File: src/rtl/display_pkg.sv
// -----------------------------------------------------------------------------
// display_pkg
//   Shared types and constants for the seven-segment scan driver.
//   - scan_state_t : scan FSM states (IDLE, BLANK, DRIVE)
//   - snap_t       : frame snapshot of the processor's architectural outputs
//   - SEG_BLANK    : all segments off (active-low)
//   - AN_OFF       : all anodes off (active-low)
//   - HEX_SEG      : 16-entry hex -> {g,f,e,d,c,b,a} active-low pattern table
// -----------------------------------------------------------------------------
package display_pkg;

   localparam int unsigned NIB_W = 4;

   localparam logic [6:0] SEG_BLANK = 7'h7F;
   localparam logic [3:0] AN_OFF    = 4'hF;

   typedef enum logic [1:0] {
      IDLE  = 2'd0,
      BLANK = 2'd1,
      DRIVE = 2'd2
   } scan_state_t;

   typedef struct packed {
      logic [NIB_W-1:0] out0;
      logic [NIB_W-1:0] out1;
      logic [NIB_W-1:0] out2;
      logic [NIB_W-1:0] accu;
      logic             c;
      logic             z;
   } snap_t;

   // Entry 15 first so that HEX_SEG[v] yields the pattern for value v.
   localparam logic [15:0][6:0] HEX_SEG = {
      7'h0E, 7'h06, 7'h21, 7'h46,   // F E d C
      7'h03, 7'h08, 7'h10, 7'h00,   // b A 9 8
      7'h78, 7'h02, 7'h12, 7'h19,   // 7 6 5 4
      7'h30, 7'h24, 7'h79, 7'h40    // 3 2 1 0
   };

   // Active-low one-hot anode pattern for the given digit index.
   function automatic logic [3:0] an_for_digit(input logic [1:0] digit);
      return ~(4'b0001 << digit);
   endfunction

endpackage

File: src/rtl/hex_to_seg7.sv
// -----------------------------------------------------------------------------
// hex_to_seg7
//   Combinational hex-digit to seven-segment decoder, active-low outputs.
//   Ports:
//     i_nib  [N-1:0] : nibble to display
//     o_seg  [6:0]   : segment pattern {g,f,e,d,c,b,a}, low = segment lit
// -----------------------------------------------------------------------------
module hex_to_seg7
   import display_pkg::*;
#(
   parameter int unsigned N = 4
) (
   input  logic [N-1:0] i_nib,
   output logic [6:0]   o_seg
);

   always_comb begin
      o_seg = HEX_SEG[i_nib];
   end

endmodule

File: src/rtl/nibble_display_scan.sv
// -----------------------------------------------------------------------------
// nibble_display_scan
//   Four-digit multiplexed common-anode seven-segment driver for the
//   processor's Out0/Out1/Out2/Accu ports and C/Z flags. Inputs are captured
//   once per frame into a snapshot so a digit never changes mid-scan; each
//   digit slot begins with BLANK_CYC dark cycles to suppress ghosting.
//   Ports:
//     clk              : clock, all state on rising edge
//     reset            : asynchronous active-low reset
//     en               : scan enable; low = dark outputs, all state held
//     Out0/Out1/Out2   : [N-1:0] shown on digits 0, 1, 2
//     Accu             : [N-1:0] shown on digit 3
//     C, Z             : flags; C lights dp on digit 3, Z lights dp on digit 2
//     seg [6:0]        : segments {g,f,e,d,c,b,a}, active-low, registered
//     dp               : decimal point, active-low, registered
//     an  [3:0]        : digit anodes, active-low, registered
// -----------------------------------------------------------------------------
module nibble_display_scan
   import display_pkg::*;
#(
   parameter int unsigned N         = 4,
   parameter int unsigned DIV       = 50000,
   parameter int unsigned BLANK_CYC = 500
) (
   input  logic         clk,
   input  logic         reset,
   input  logic         en,
   input  logic [N-1:0] Out0,
   input  logic [N-1:0] Out1,
   input  logic [N-1:0] Out2,
   input  logic [N-1:0] Accu,
   input  logic         C,
   input  logic         Z,
   output logic [6:0]   seg,
   output logic         dp,
   output logic [3:0]   an
);

   localparam int unsigned CW      = $clog2(DIV);
   localparam logic [CW-1:0] CNT_MAX = CW'(DIV - 1);

   // Without a blanking interval the first slot starts lit straight from IDLE.
   localparam scan_state_t FIRST_STATE = (BLANK_CYC == 0) ? DRIVE : BLANK;

   scan_state_t   r_state;
   scan_state_t   w_state_nxt;
   logic [CW-1:0] r_cnt;
   logic [CW-1:0] w_cnt_nxt;
   logic [CW-1:0] w_cnt_inc;
   logic          w_cnt_wrap;
   logic          w_inc_blank;
   logic [1:0]    r_digit;
   logic [1:0]    w_digit_nxt;
   snap_t         r_snap;
   snap_t         w_snap_in;
   logic          w_snap_ld;
   logic [N-1:0]  w_nib;
   logic [6:0]    w_seg_dec;
   logic [3:0]    w_an_nxt;
   logic [6:0]    w_seg_nxt;
   logic          w_dp_nxt;
   logic [3:0]    r_an;
   logic [6:0]    r_seg;
   logic          r_dp;

   // Prescaler step and whether the stepped count lands in the blank window.
   assign w_cnt_wrap = (r_cnt == CNT_MAX);
   assign w_cnt_inc  = w_cnt_wrap ? '0 : r_cnt + 1'b1;

   generate
      if (BLANK_CYC == 0) begin : g_no_blank
         assign w_inc_blank = 1'b0;
      end else begin : g_blank
         localparam logic [CW-1:0] BLANK_LIM = CW'(BLANK_CYC);
         assign w_inc_blank = (w_cnt_inc < BLANK_LIM);
      end
   endgenerate

   always_comb begin
      w_snap_in      = '0;
      w_snap_in.out0 = Out0;
      w_snap_in.out1 = Out1;
      w_snap_in.out2 = Out2;
      w_snap_in.accu = Accu;
      w_snap_in.c    = C;
      w_snap_in.z    = Z;
   end

   // ---------------------------------------------------------------------------
   // Scan FSM: next state, prescaler, digit index and snapshot load strobe.
   // Everything holds while en is low.
   // ---------------------------------------------------------------------------
   always_comb begin
      w_state_nxt = r_state;
      w_cnt_nxt   = r_cnt;
      w_digit_nxt = r_digit;
      w_snap_ld   = 1'b0;
      if (en) begin
         case (r_state)
            IDLE: begin
               w_snap_ld   = 1'b1;
               w_cnt_nxt   = '0;
               w_digit_nxt = '0;
               w_state_nxt = FIRST_STATE;
            end
            BLANK, DRIVE: begin
               w_cnt_nxt = w_cnt_inc;
               if (w_cnt_wrap) begin
                  w_digit_nxt = r_digit + 2'd1;
                  // Frame wrap: capture inputs for the next four slots.
                  w_snap_ld   = (r_digit == 2'd3);
               end
               w_state_nxt = w_inc_blank ? BLANK : DRIVE;
            end
            default: begin
               w_state_nxt = IDLE;
            end
         endcase
      end
   end

   always_ff @(posedge clk or negedge reset) begin
      if (!reset) begin
         r_state <= IDLE;
      end else begin
         r_state <= w_state_nxt;
      end
   end

   always_ff @(posedge clk or negedge reset) begin
      if (!reset) begin
         r_cnt   <= '0;
         r_digit <= '0;
         r_snap  <= '0;
      end else begin
         r_cnt   <= w_cnt_nxt;
         r_digit <= w_digit_nxt;
         if (w_snap_ld) begin
            r_snap <= w_snap_in;
         end
      end
   end

   // ---------------------------------------------------------------------------
   // Digit mux feeding a single decoder.
   // ---------------------------------------------------------------------------
   always_comb begin
      case (r_digit)
         2'd0:    w_nib = r_snap.out0;
         2'd1:    w_nib = r_snap.out1;
         2'd2:    w_nib = r_snap.out2;
         default: w_nib = r_snap.accu;
      endcase
   end

   hex_to_seg7 #(
      .N (N)
   ) u_dec (
      .i_nib (w_nib),
      .o_seg (w_seg_dec)
   );

   // ---------------------------------------------------------------------------
   // Output register inputs: lit only while driving and enabled.
   // ---------------------------------------------------------------------------
   always_comb begin
      w_an_nxt  = AN_OFF;
      w_seg_nxt = SEG_BLANK;
      w_dp_nxt  = 1'b1;
      if (en && (r_state == DRIVE)) begin
         w_an_nxt  = an_for_digit(r_digit);
         w_seg_nxt = w_seg_dec;
         w_dp_nxt  = ~(((r_digit == 2'd3) && r_snap.c) ||
                       ((r_digit == 2'd2) && r_snap.z));
      end
   end

   always_ff @(posedge clk or negedge reset) begin
      if (!reset) begin
         r_an  <= AN_OFF;
         r_seg <= SEG_BLANK;
         r_dp  <= 1'b1;
      end else begin
         r_an  <= w_an_nxt;
         r_seg <= w_seg_nxt;
         r_dp  <= w_dp_nxt;
      end
   end

   assign an  = r_an;
   assign seg = r_seg;
   assign dp  = r_dp;

endmodule

File: config.mk
export PLATFORM = asap7
export DESIGN_NAME = nibble_display_scan
export DESIGN_NICKNAME = d
export VERILOG_FILES = /design/src/rtl/display_pkg.sv /design/src/rtl/hex_to_seg7.sv /design/src/rtl/nibble_display_scan.sv
export SDC_FILE = /design/constraint.sdc
export NUM_CORES = 1
export LEC_CHECK = 0
export ABC_AREA = 1
export ABC_CLOCK_PERIOD_IN_PS = 677
export BUFFER_PORTS_ARGS = -buffer_cell BUFx2_ASAP7_75t_R
export CAP_MARGIN = 20
export CORE_MARGIN = 2.5
export CORE_UTILIZATION = 55
export CORNER = BC
export CTS_CLUSTER_SIZE = 8
export DETAILED_ROUTE_END_ITERATION = 16
export GPL_TIMING_DRIVEN = 0
export PLACE_DENSITY_LB_ADDON = 0.12
export SLEW_MARGIN = 10
export SYNTH_ARGS = -nofsm -noshare
export SYNTH_HDL_FRONTEND = slang
export SYNTH_SLANG_ARGS = --single-unit
export TNS_END_PERCENT = 20
File: constraint.sdc
# times in ps, capacitances in fF
create_clock -name clk -period 677 [get_ports clk]
set_clock_uncertainty 5 [all_clocks]
set_input_delay 33.85 -clock clk [delete_from_list [all_inputs] [get_ports clk]]
set_output_delay 33.85 -clock clk [all_outputs]
set_load 5 [all_outputs]
==> metrics.yaml, run 1 <==
period_share_pct: 39.32
ys_seq_elements: 50
r2r_slack_ps: 411
drive_gt1_share_pct: 26.28
critPathKind: "flip-flop to flip-flop"
status: "complete, no violations"
drtIter0Drc: 42
fmax_mhz: 3756
clk_path_buf_depth: 2
max_cap_viol_count: 0
num_rows: 34
fp.dieArea_um2: 213.0
io_buffers: 32
root_buffer: "BUFx2"
leakage_nw: 32.02
wl_per_cell_um: 1.584
dp_slack_ps: 420.2
crit_top_cell: "OAI21x1"
synth_cell_type_count: 32
power_density_nw_per_um2: 4733
grt_max_degree: 51
syn_inst: 380
gr-total-overflow: 0
dieWidth_um: 14.60
utilization_pct: 67.26
area_growth_pct: 16.52
grt_pass1_wl_um: 1471
endpoint_kind: "flip-flop"
path_buf_inv: 0
track_usage_pct: 5.198
clkTransAtPathRegs_ps: 35
wl_m4_um: 72
setup-tns-final_ps: 0
ant_nets: 0
synthFlopType: "DFFASRHQNx1"
cts_resized: 0
place_inst: 529
final-setup-viol-count: 0
avgViaCountPerCell: 6.013
clock_sinks: 50
fin_nets: 507
antennaDiodeCount: 0
start_util_pct: 57.73
finalHoldViolCount: 0
yosysWarnings: 1
slew_viol_final: 0
vdd_drop_max_mv: 1.646
min_period_ps: 266.2
dr_wl_m3_um: 407
synthArstFlopShare_pct: 100.0
rsz0062_at_grt: "false"
post-route-drc-count: 0
arrival_ps: 290
setup_slack_ps: 410.8
routed_wl_um: 879
slowest_stage: "DFFASRHQNx1"
netlist_area_um2: 50.65
path_max_fanout: 7
insertion_delay_ps: 43
max_stage_delay_ps: 64
dr_total_vias: 3337
core_area_um2: 87.74
cp_top_family: "simple AND/OR/NAND/NOR gates"
cp_cell_sequence: "NOR2x2, NAND2x2, NOR2x1, NAND3x1, OAI21x1, NAND2x1, OR2x2, OAI21x1, OAI21x1"
nFillCells: 498
die_h_um: 14.60
max_slew_margin_pct: 40.03
m2_length_um: 372
ios: 33
first_pass_iters: 2
grt_pass1_vias: 3167
cts_buffers: 5
min_path_type: "primary input to flip-flop"
stdcell_count: 555
worst-slew-pin-transition_ps: 191.9
cts_tree: "done"
cts.htree.levels: 2
start_kind: "flip-flop"
hpwl_um: 685.7
avgSynthCellArea_um2: 0.1333
required_ps: 701
gp_congestion: 0.5626
yosysSeqAreaShare_pct: 37.42
synthesized netlist by cell type, types with 5 or more instances:
cell type | n | area, um2
AND2x2 | 8 | 0.6998
AO21x1 | 7 | 0.6124
AO22x1 | 7 | 0.9185
AO32x1 | 7 | 0.8165
AOI21x1 | 15 | 1.750
BUFx2 | 6 | 0.4374
DFFASRHQNx1 | 50 | 18.95
INVx1 | 69 | 3.018
NAND2x1 | 59 | 5.161
NAND2x2 | 21 | 3.062
NAND3x1 | 6 | 0.9623
NOR2x1 | 35 | 3.062
NOR2x2 | 5 | 0.7290
OA21x2 | 11 | 1.123
OAI21x1 | 31 | 3.616
OAI22x1 | 8 | 1.166
XOR2x2 | 7 | 1.123
worst register-to-register path, delay by kind of cell (launching register included):
kind | cells | stage delay (ps)
flops | 1 | 64
compound gates | 3 | 43
simple gates | 6 | 140
where the power goes:
part           internal, mW  switching, mW
registers             0.102         0.0111
logic                0.0420         0.0731
clock network        0.0139         0.0368
routing by layer:
layer / part of all wire (%) / GRT usage [%] / vias up
M4: 8.2 / 1.520 / 20
M7: 0 / 0 / -
M6: 0 / 0 / 0
M3: 46 / 9.665 / 141
M2: 42 / 12.65 / 1812
M5: 3.2 / 1.472 / 0
M1: - / - / 1364
state kept, by name, indices dropped and copies added, names as in the netlist:
| register | cells |
|---|---|
| r_cnt | 16 |
| an | 4 |
| r_digit | 2 |
| r_snap | 18 |
| seg | 7 |
| r_state | 2 |
| dp | 1 |
worst paths after layout:
path	endpoint	depth (start not counted)	from
worst max-delay path	r_state[1]	9	r_cnt[0]
worst min-delay path	r_snap[9]	4	Out2[3]
worst max register to register	r_state[1]	9	r_cnt[0]
worst min register to register	r_cnt[13]	1	r_cnt[13]
max in group asynchronous	dp	1	reset
min in group asynchronous	r_cnt[9]	1	reset
per-stage QoR:
step / hold slack (ps) / instance area (um2) / total power [mW]
6_report: 2.521 / 59.02 / 0.2793
3_3_place_gp: 40.49 / 57.11 / 0.2280
4_1_cts: 2.489 / 59.02 / 0.2805
5_1_grt: 0.06389 / 59.02 / 0.2907
3_5_place_dp: 40.96 / 57.11 / 0.2290
2_1_floorplan: 3.058 / 52.79 / 0.2149
placed cells by master (no fill, tap or decap):
| cell | Yosys | routed |
|---|---|---|
| AND2x2 | 8 | 8 |
| AND3x1 | 4 | 4 |
| AND4x1 | 3 | 3 |
| AND5x1 | 1 | 1 |
| AO21x1 | 7 | 7 |
| AO22x1 | 7 | 7 |
| AO32x1 | 7 | 7 |
| AOI21x1 | 15 | 15 |
| BUFx12f | 1 | 1 |
| BUFx16f | 1 | 1 |
| BUFx2 | 6 | 62 |
| BUFx3 | 1 | 1 |
| BUFx6f | 3 | 3 |
| DFFASRHQNx1 | 50 | 50 |
| INVx1 | 69 | 69 |
| INVx2 | 2 | 2 |
| INVx3 | 0 | 1 |
| INVx4 | 0 | 1 |
| INVx5 | 1 | 1 |
| NAND2x1 | 59 | 59 |
| NAND2x2 | 21 | 21 |
| NAND3x1 | 6 | 6 |
| NOR2x1 | 35 | 35 |
| NOR2x2 | 5 | 5 |
| NOR3x1 | 4 | 4 |
| OA21x2 | 11 | 11 |
| OA22x2 | 1 | 1 |
| OAI21x1 | 31 | 31 |
| OAI22x1 | 8 | 8 |
| OR2x2 | 2 | 2 |
| OR4x1 | 1 | 1 |
| OR5x1 | 2 | 2 |
| TIEHIx1 | 1 | 50 |
| XOR2x2 | 7 | 7 |
layout make-up:
class | instances | area, um2 | area share [%]
multi-input cells | 245 | 26.87 | 45.53
flip-flops and latches | 50 | 18.95 | 32.11
inverters | 72 | 3.237 | 5.484
tie cells | 50 | 2.187 | 3.706
plain buffers | 12 | 1.545 | 2.619
repair buffers | 50 | 3.645 | 6.176
well taps | 68 | 1.983 | 3.360
clock buffers | 6 | 0.4374 | 0.7411
clock inverters | 2 | 0.1604 | 0.2717
logic make-up after synthesis:
family / after synthesis / share of synthesized area, %
AO/OA/AOI/OAI: 87 / 20.03
flip-flops: 50 / 37.42
other: 1 / 0.08636
XOR/XNOR: 7 / 2.216
AND/OR/NAND/NOR: 151 / 30.80
buffers and inverters: 84 / 9.442
timing repair:
item	in CTS	in global routing
setup endpoints to repair	0	0
setup buffers	0	0
hold buffers	18	0
endpoints found under the hold margin	18	0
No activity file was read; power rests on OpenSTA's default activity.
==> inputs of run 2 (changes only) <==
--- a/config.mk
+++ b/config.mk
@@ -6,7 +6,7 @@
 export NUM_CORES = 1
 export LEC_CHECK = 0
 export ABC_AREA = 1
-export ABC_CLOCK_PERIOD_IN_PS = 677
+export ABC_CLOCK_PERIOD_IN_PS = 250
 export BUFFER_PORTS_ARGS = -buffer_cell BUFx2_ASAP7_75t_R
 export CAP_MARGIN = 20
 export CORE_MARGIN = 2.5
==> constraint.sdc (replaced) <==
# times in ps, capacitances in fF
create_clock -name clk -period 250 [get_ports clk]
set_clock_uncertainty 5 [all_clocks]
set_input_delay 12.5 -clock clk [delete_from_list [all_inputs] [get_ports clk]]
set_output_delay 12.5 -clock clk [all_outputs]
set_load 5 [all_outputs]
==> run 2 against run 1 <==
Worst hold slack got worse by 2.2 ps; global-route usage increased by 0.46 points; power increased to 2.8 times the previous value; critical path type unchanged; largest cell class unchanged; highest routed layer unchanged.
==> metrics.yaml, run 2 (same netlist as run 1, synthesis figures left out) <==
status: "complete, no violations"
largest_reg_flops: 18
dr_total_vias: 3599
rr_worst_depth: 9
dr_wl_m3_um: 472
dp_slack_ps: -6.763
routed_wl_um: 948
start_util_pct: 57.73
clock_sinks: 50
required_ps: 274
critPathKind: "flip-flop to flip-flop"
hpwl_um: 685.7
cp_cell_sequence: "NOR2x2, NAND2x2, NOR2x1, NAND3x2, OAI21x1, NAND2x1, OR2x2, OAI21x1, OAI21x1"
num_rows: 34
p_clk_share_pct: 17.6
clkTransAtPathRegs_ps: 35
cts.htree.levels: 2
wl_m4_um: 81
p_int_uw: 452.9
min_path_type: "primary input to async pin"
gp_congestion: 0.5626
r2r_slack_ps: 8
antennaDiodeCount: 0
slowest_stage: "DFFASRHQNx1"
regMostFlops: "r_snap"
wl_per_cell_um: 1.570
clk_path_buf_depth: 2
rsz0062_at_grt: "false"
final-setup-viol-count: 0
drtIter0Drc: 46
fin_nets: 556
m2_length_um: 376
swShare_pct: 42.87
fmax_mhz: 4125
endpoint_kind: "flip-flop"
arrival_ps: 266
rr_endpoint: "r_state[1]"
vdd_drop_max_mv: 4.497
max_slew_margin_pct: 39.10
nFillCells: 471
io_buffers: 32
area_growth_pct: 24.27
gr-total-overflow: 0
path_max_fanout: 7
combPwrFrac_pct: 44.4
ant_nets: 0
leakage_nw: 35.36
final_common_cell: "BUFx2"
finalHoldViolCount: 0
crit_top_cell: "OAI21x1"
post-route-drc-count: 0
power_density_nw_per_um2: 12590
start_kind: "flip-flop"
worst-slew-pin-transition_ps: 194.9
hold_slack_ps: 0.2933
grt_max_degree: 51
r2r_start: "r_cnt[0]"
p_switching_uw: 339.8
grt_pass1_wl_um: 1596
first_pass_iters: 3
avgViaCountPerCell: 5.959
layout.cells.most_common_list: "100 x BUFx2, 69 x INVx1, 59 x NAND2x1, 50 x DFFASRHQNx1, 50 x TIEHIx1"
fp.dieArea_um2: 213.0
slew_viol_final: 0
grt_pass1_vias: 3395
cts_buffers: 5
min_period_ps: 242.4
die_h_um: 14.60
p_seq_share_pct: 38.0
root_buffer: "BUFx2"
insertion_delay_ps: 44
period_share_pct: 96.97
max_stage_delay_ps: 54
max_cap_viol_count: 0
ios: 33
drive_gt1_share_pct: 33.40
setup_slack_ps: 7.582
dieWidth_um: 14.60
cts_tree: "done"
track_usage_pct: 5.663
core_area_um2: 87.74
run 2: how the worst max path moves through the flow:
stage                 end      from  slack (ps)  depth (start not counted)
2_1_floorplan  r_state[1]  r_cnt[0]          16                         10
3_3_place_gp   r_state[1]  r_cnt[0]          -6                          9
3_5_place_dp   r_state[1]  r_cnt[0]          -7                          9
4_1_cts        r_snap[15]  r_cnt[0]           3                          9
5_1_grt        r_state[1]  r_cnt[0]        0.02                          9
6_report       r_state[1]  r_cnt[0]           8                          9
run 2: final cells by class:
class,instances,area [um2],share of cell area [%]
Buffer,12,1.560,2.479
Multi-Input combinational cell,245,27.06,42.99
Tap cell,68,1.983,3.150
Inverter,72,3.237,5.142
Clock buffer,6,0.4374,0.6949
Tie cell,50,2.187,3.475
Timing Repair Buffer,99,7.363,11.70
Sequential cell,50,18.95,30.11
Clock inverter,2,0.1604,0.2548
run 2: layer usage:
| layer | track usage (%) | vias up | share of wire, % |
|---|---|---|---|
| M7 | 0 | - | 0 |
| M6 | 0 | 0 | 0 |
| M5 | 1.114 | 0 | 1.8 |
| M4 | 1.631 | 20 | 8.5 |
| M3 | 11.36 | 159 | 50 |
| M2 | 13.27 | 1959 | 40 |
| M1 | - | 1461 | - |
run 2: power groups by stage:
stage	Combinational, mW	Sequential (mW)	Clock [mW]
after detailed placement	0.306	0.314	0
after floorplan	0.270	0.312	0
after global routing	0.371	0.304	0.148
final	0.352	0.302	0.139
after global placement	0.303	0.314	0
after CTS	0.344	0.302	0.140
run 2: worst max-delay path: cells and delay by family, from the launching register on:
family | cells | cell delay (ps)
and+or+nand+nor | 6 | 125
DFF | 1 | 54
AOI/OAI and AO/OA | 3 | 39
run 2: stage by stage:
| stage | TNS (ps) | util [%] | cell area [um2] | power [mW] | cells |
|---|---|---|---|---|---|
| floorplan | 0 | - | 52.79 | 0.5818 | 429 |
| global placement | -9.624 | 65.09 | 57.11 | 0.6173 | 529 |
| detailed placement | -8.467 | 65.09 | 57.11 | 0.6201 | 529 |
| CTS | 0 | 71.02 | 62.31 | 0.7858 | 597 |
| global route | 0 | 71.73 | 62.94 | 0.8228 | 604 |
| finish | 0 | 71.73 | 62.94 | 0.7927 | 604 |
run 2: what timing repair did:
item,4_1_cts,5_1_grt
endpoints found under the hold margin,37,0
cloned,0,0
hold buffers,57,0
setup buffers,3,7
pin swaps,0,3
setup endpoints to repair,12,11
gates resized for setup,2,1
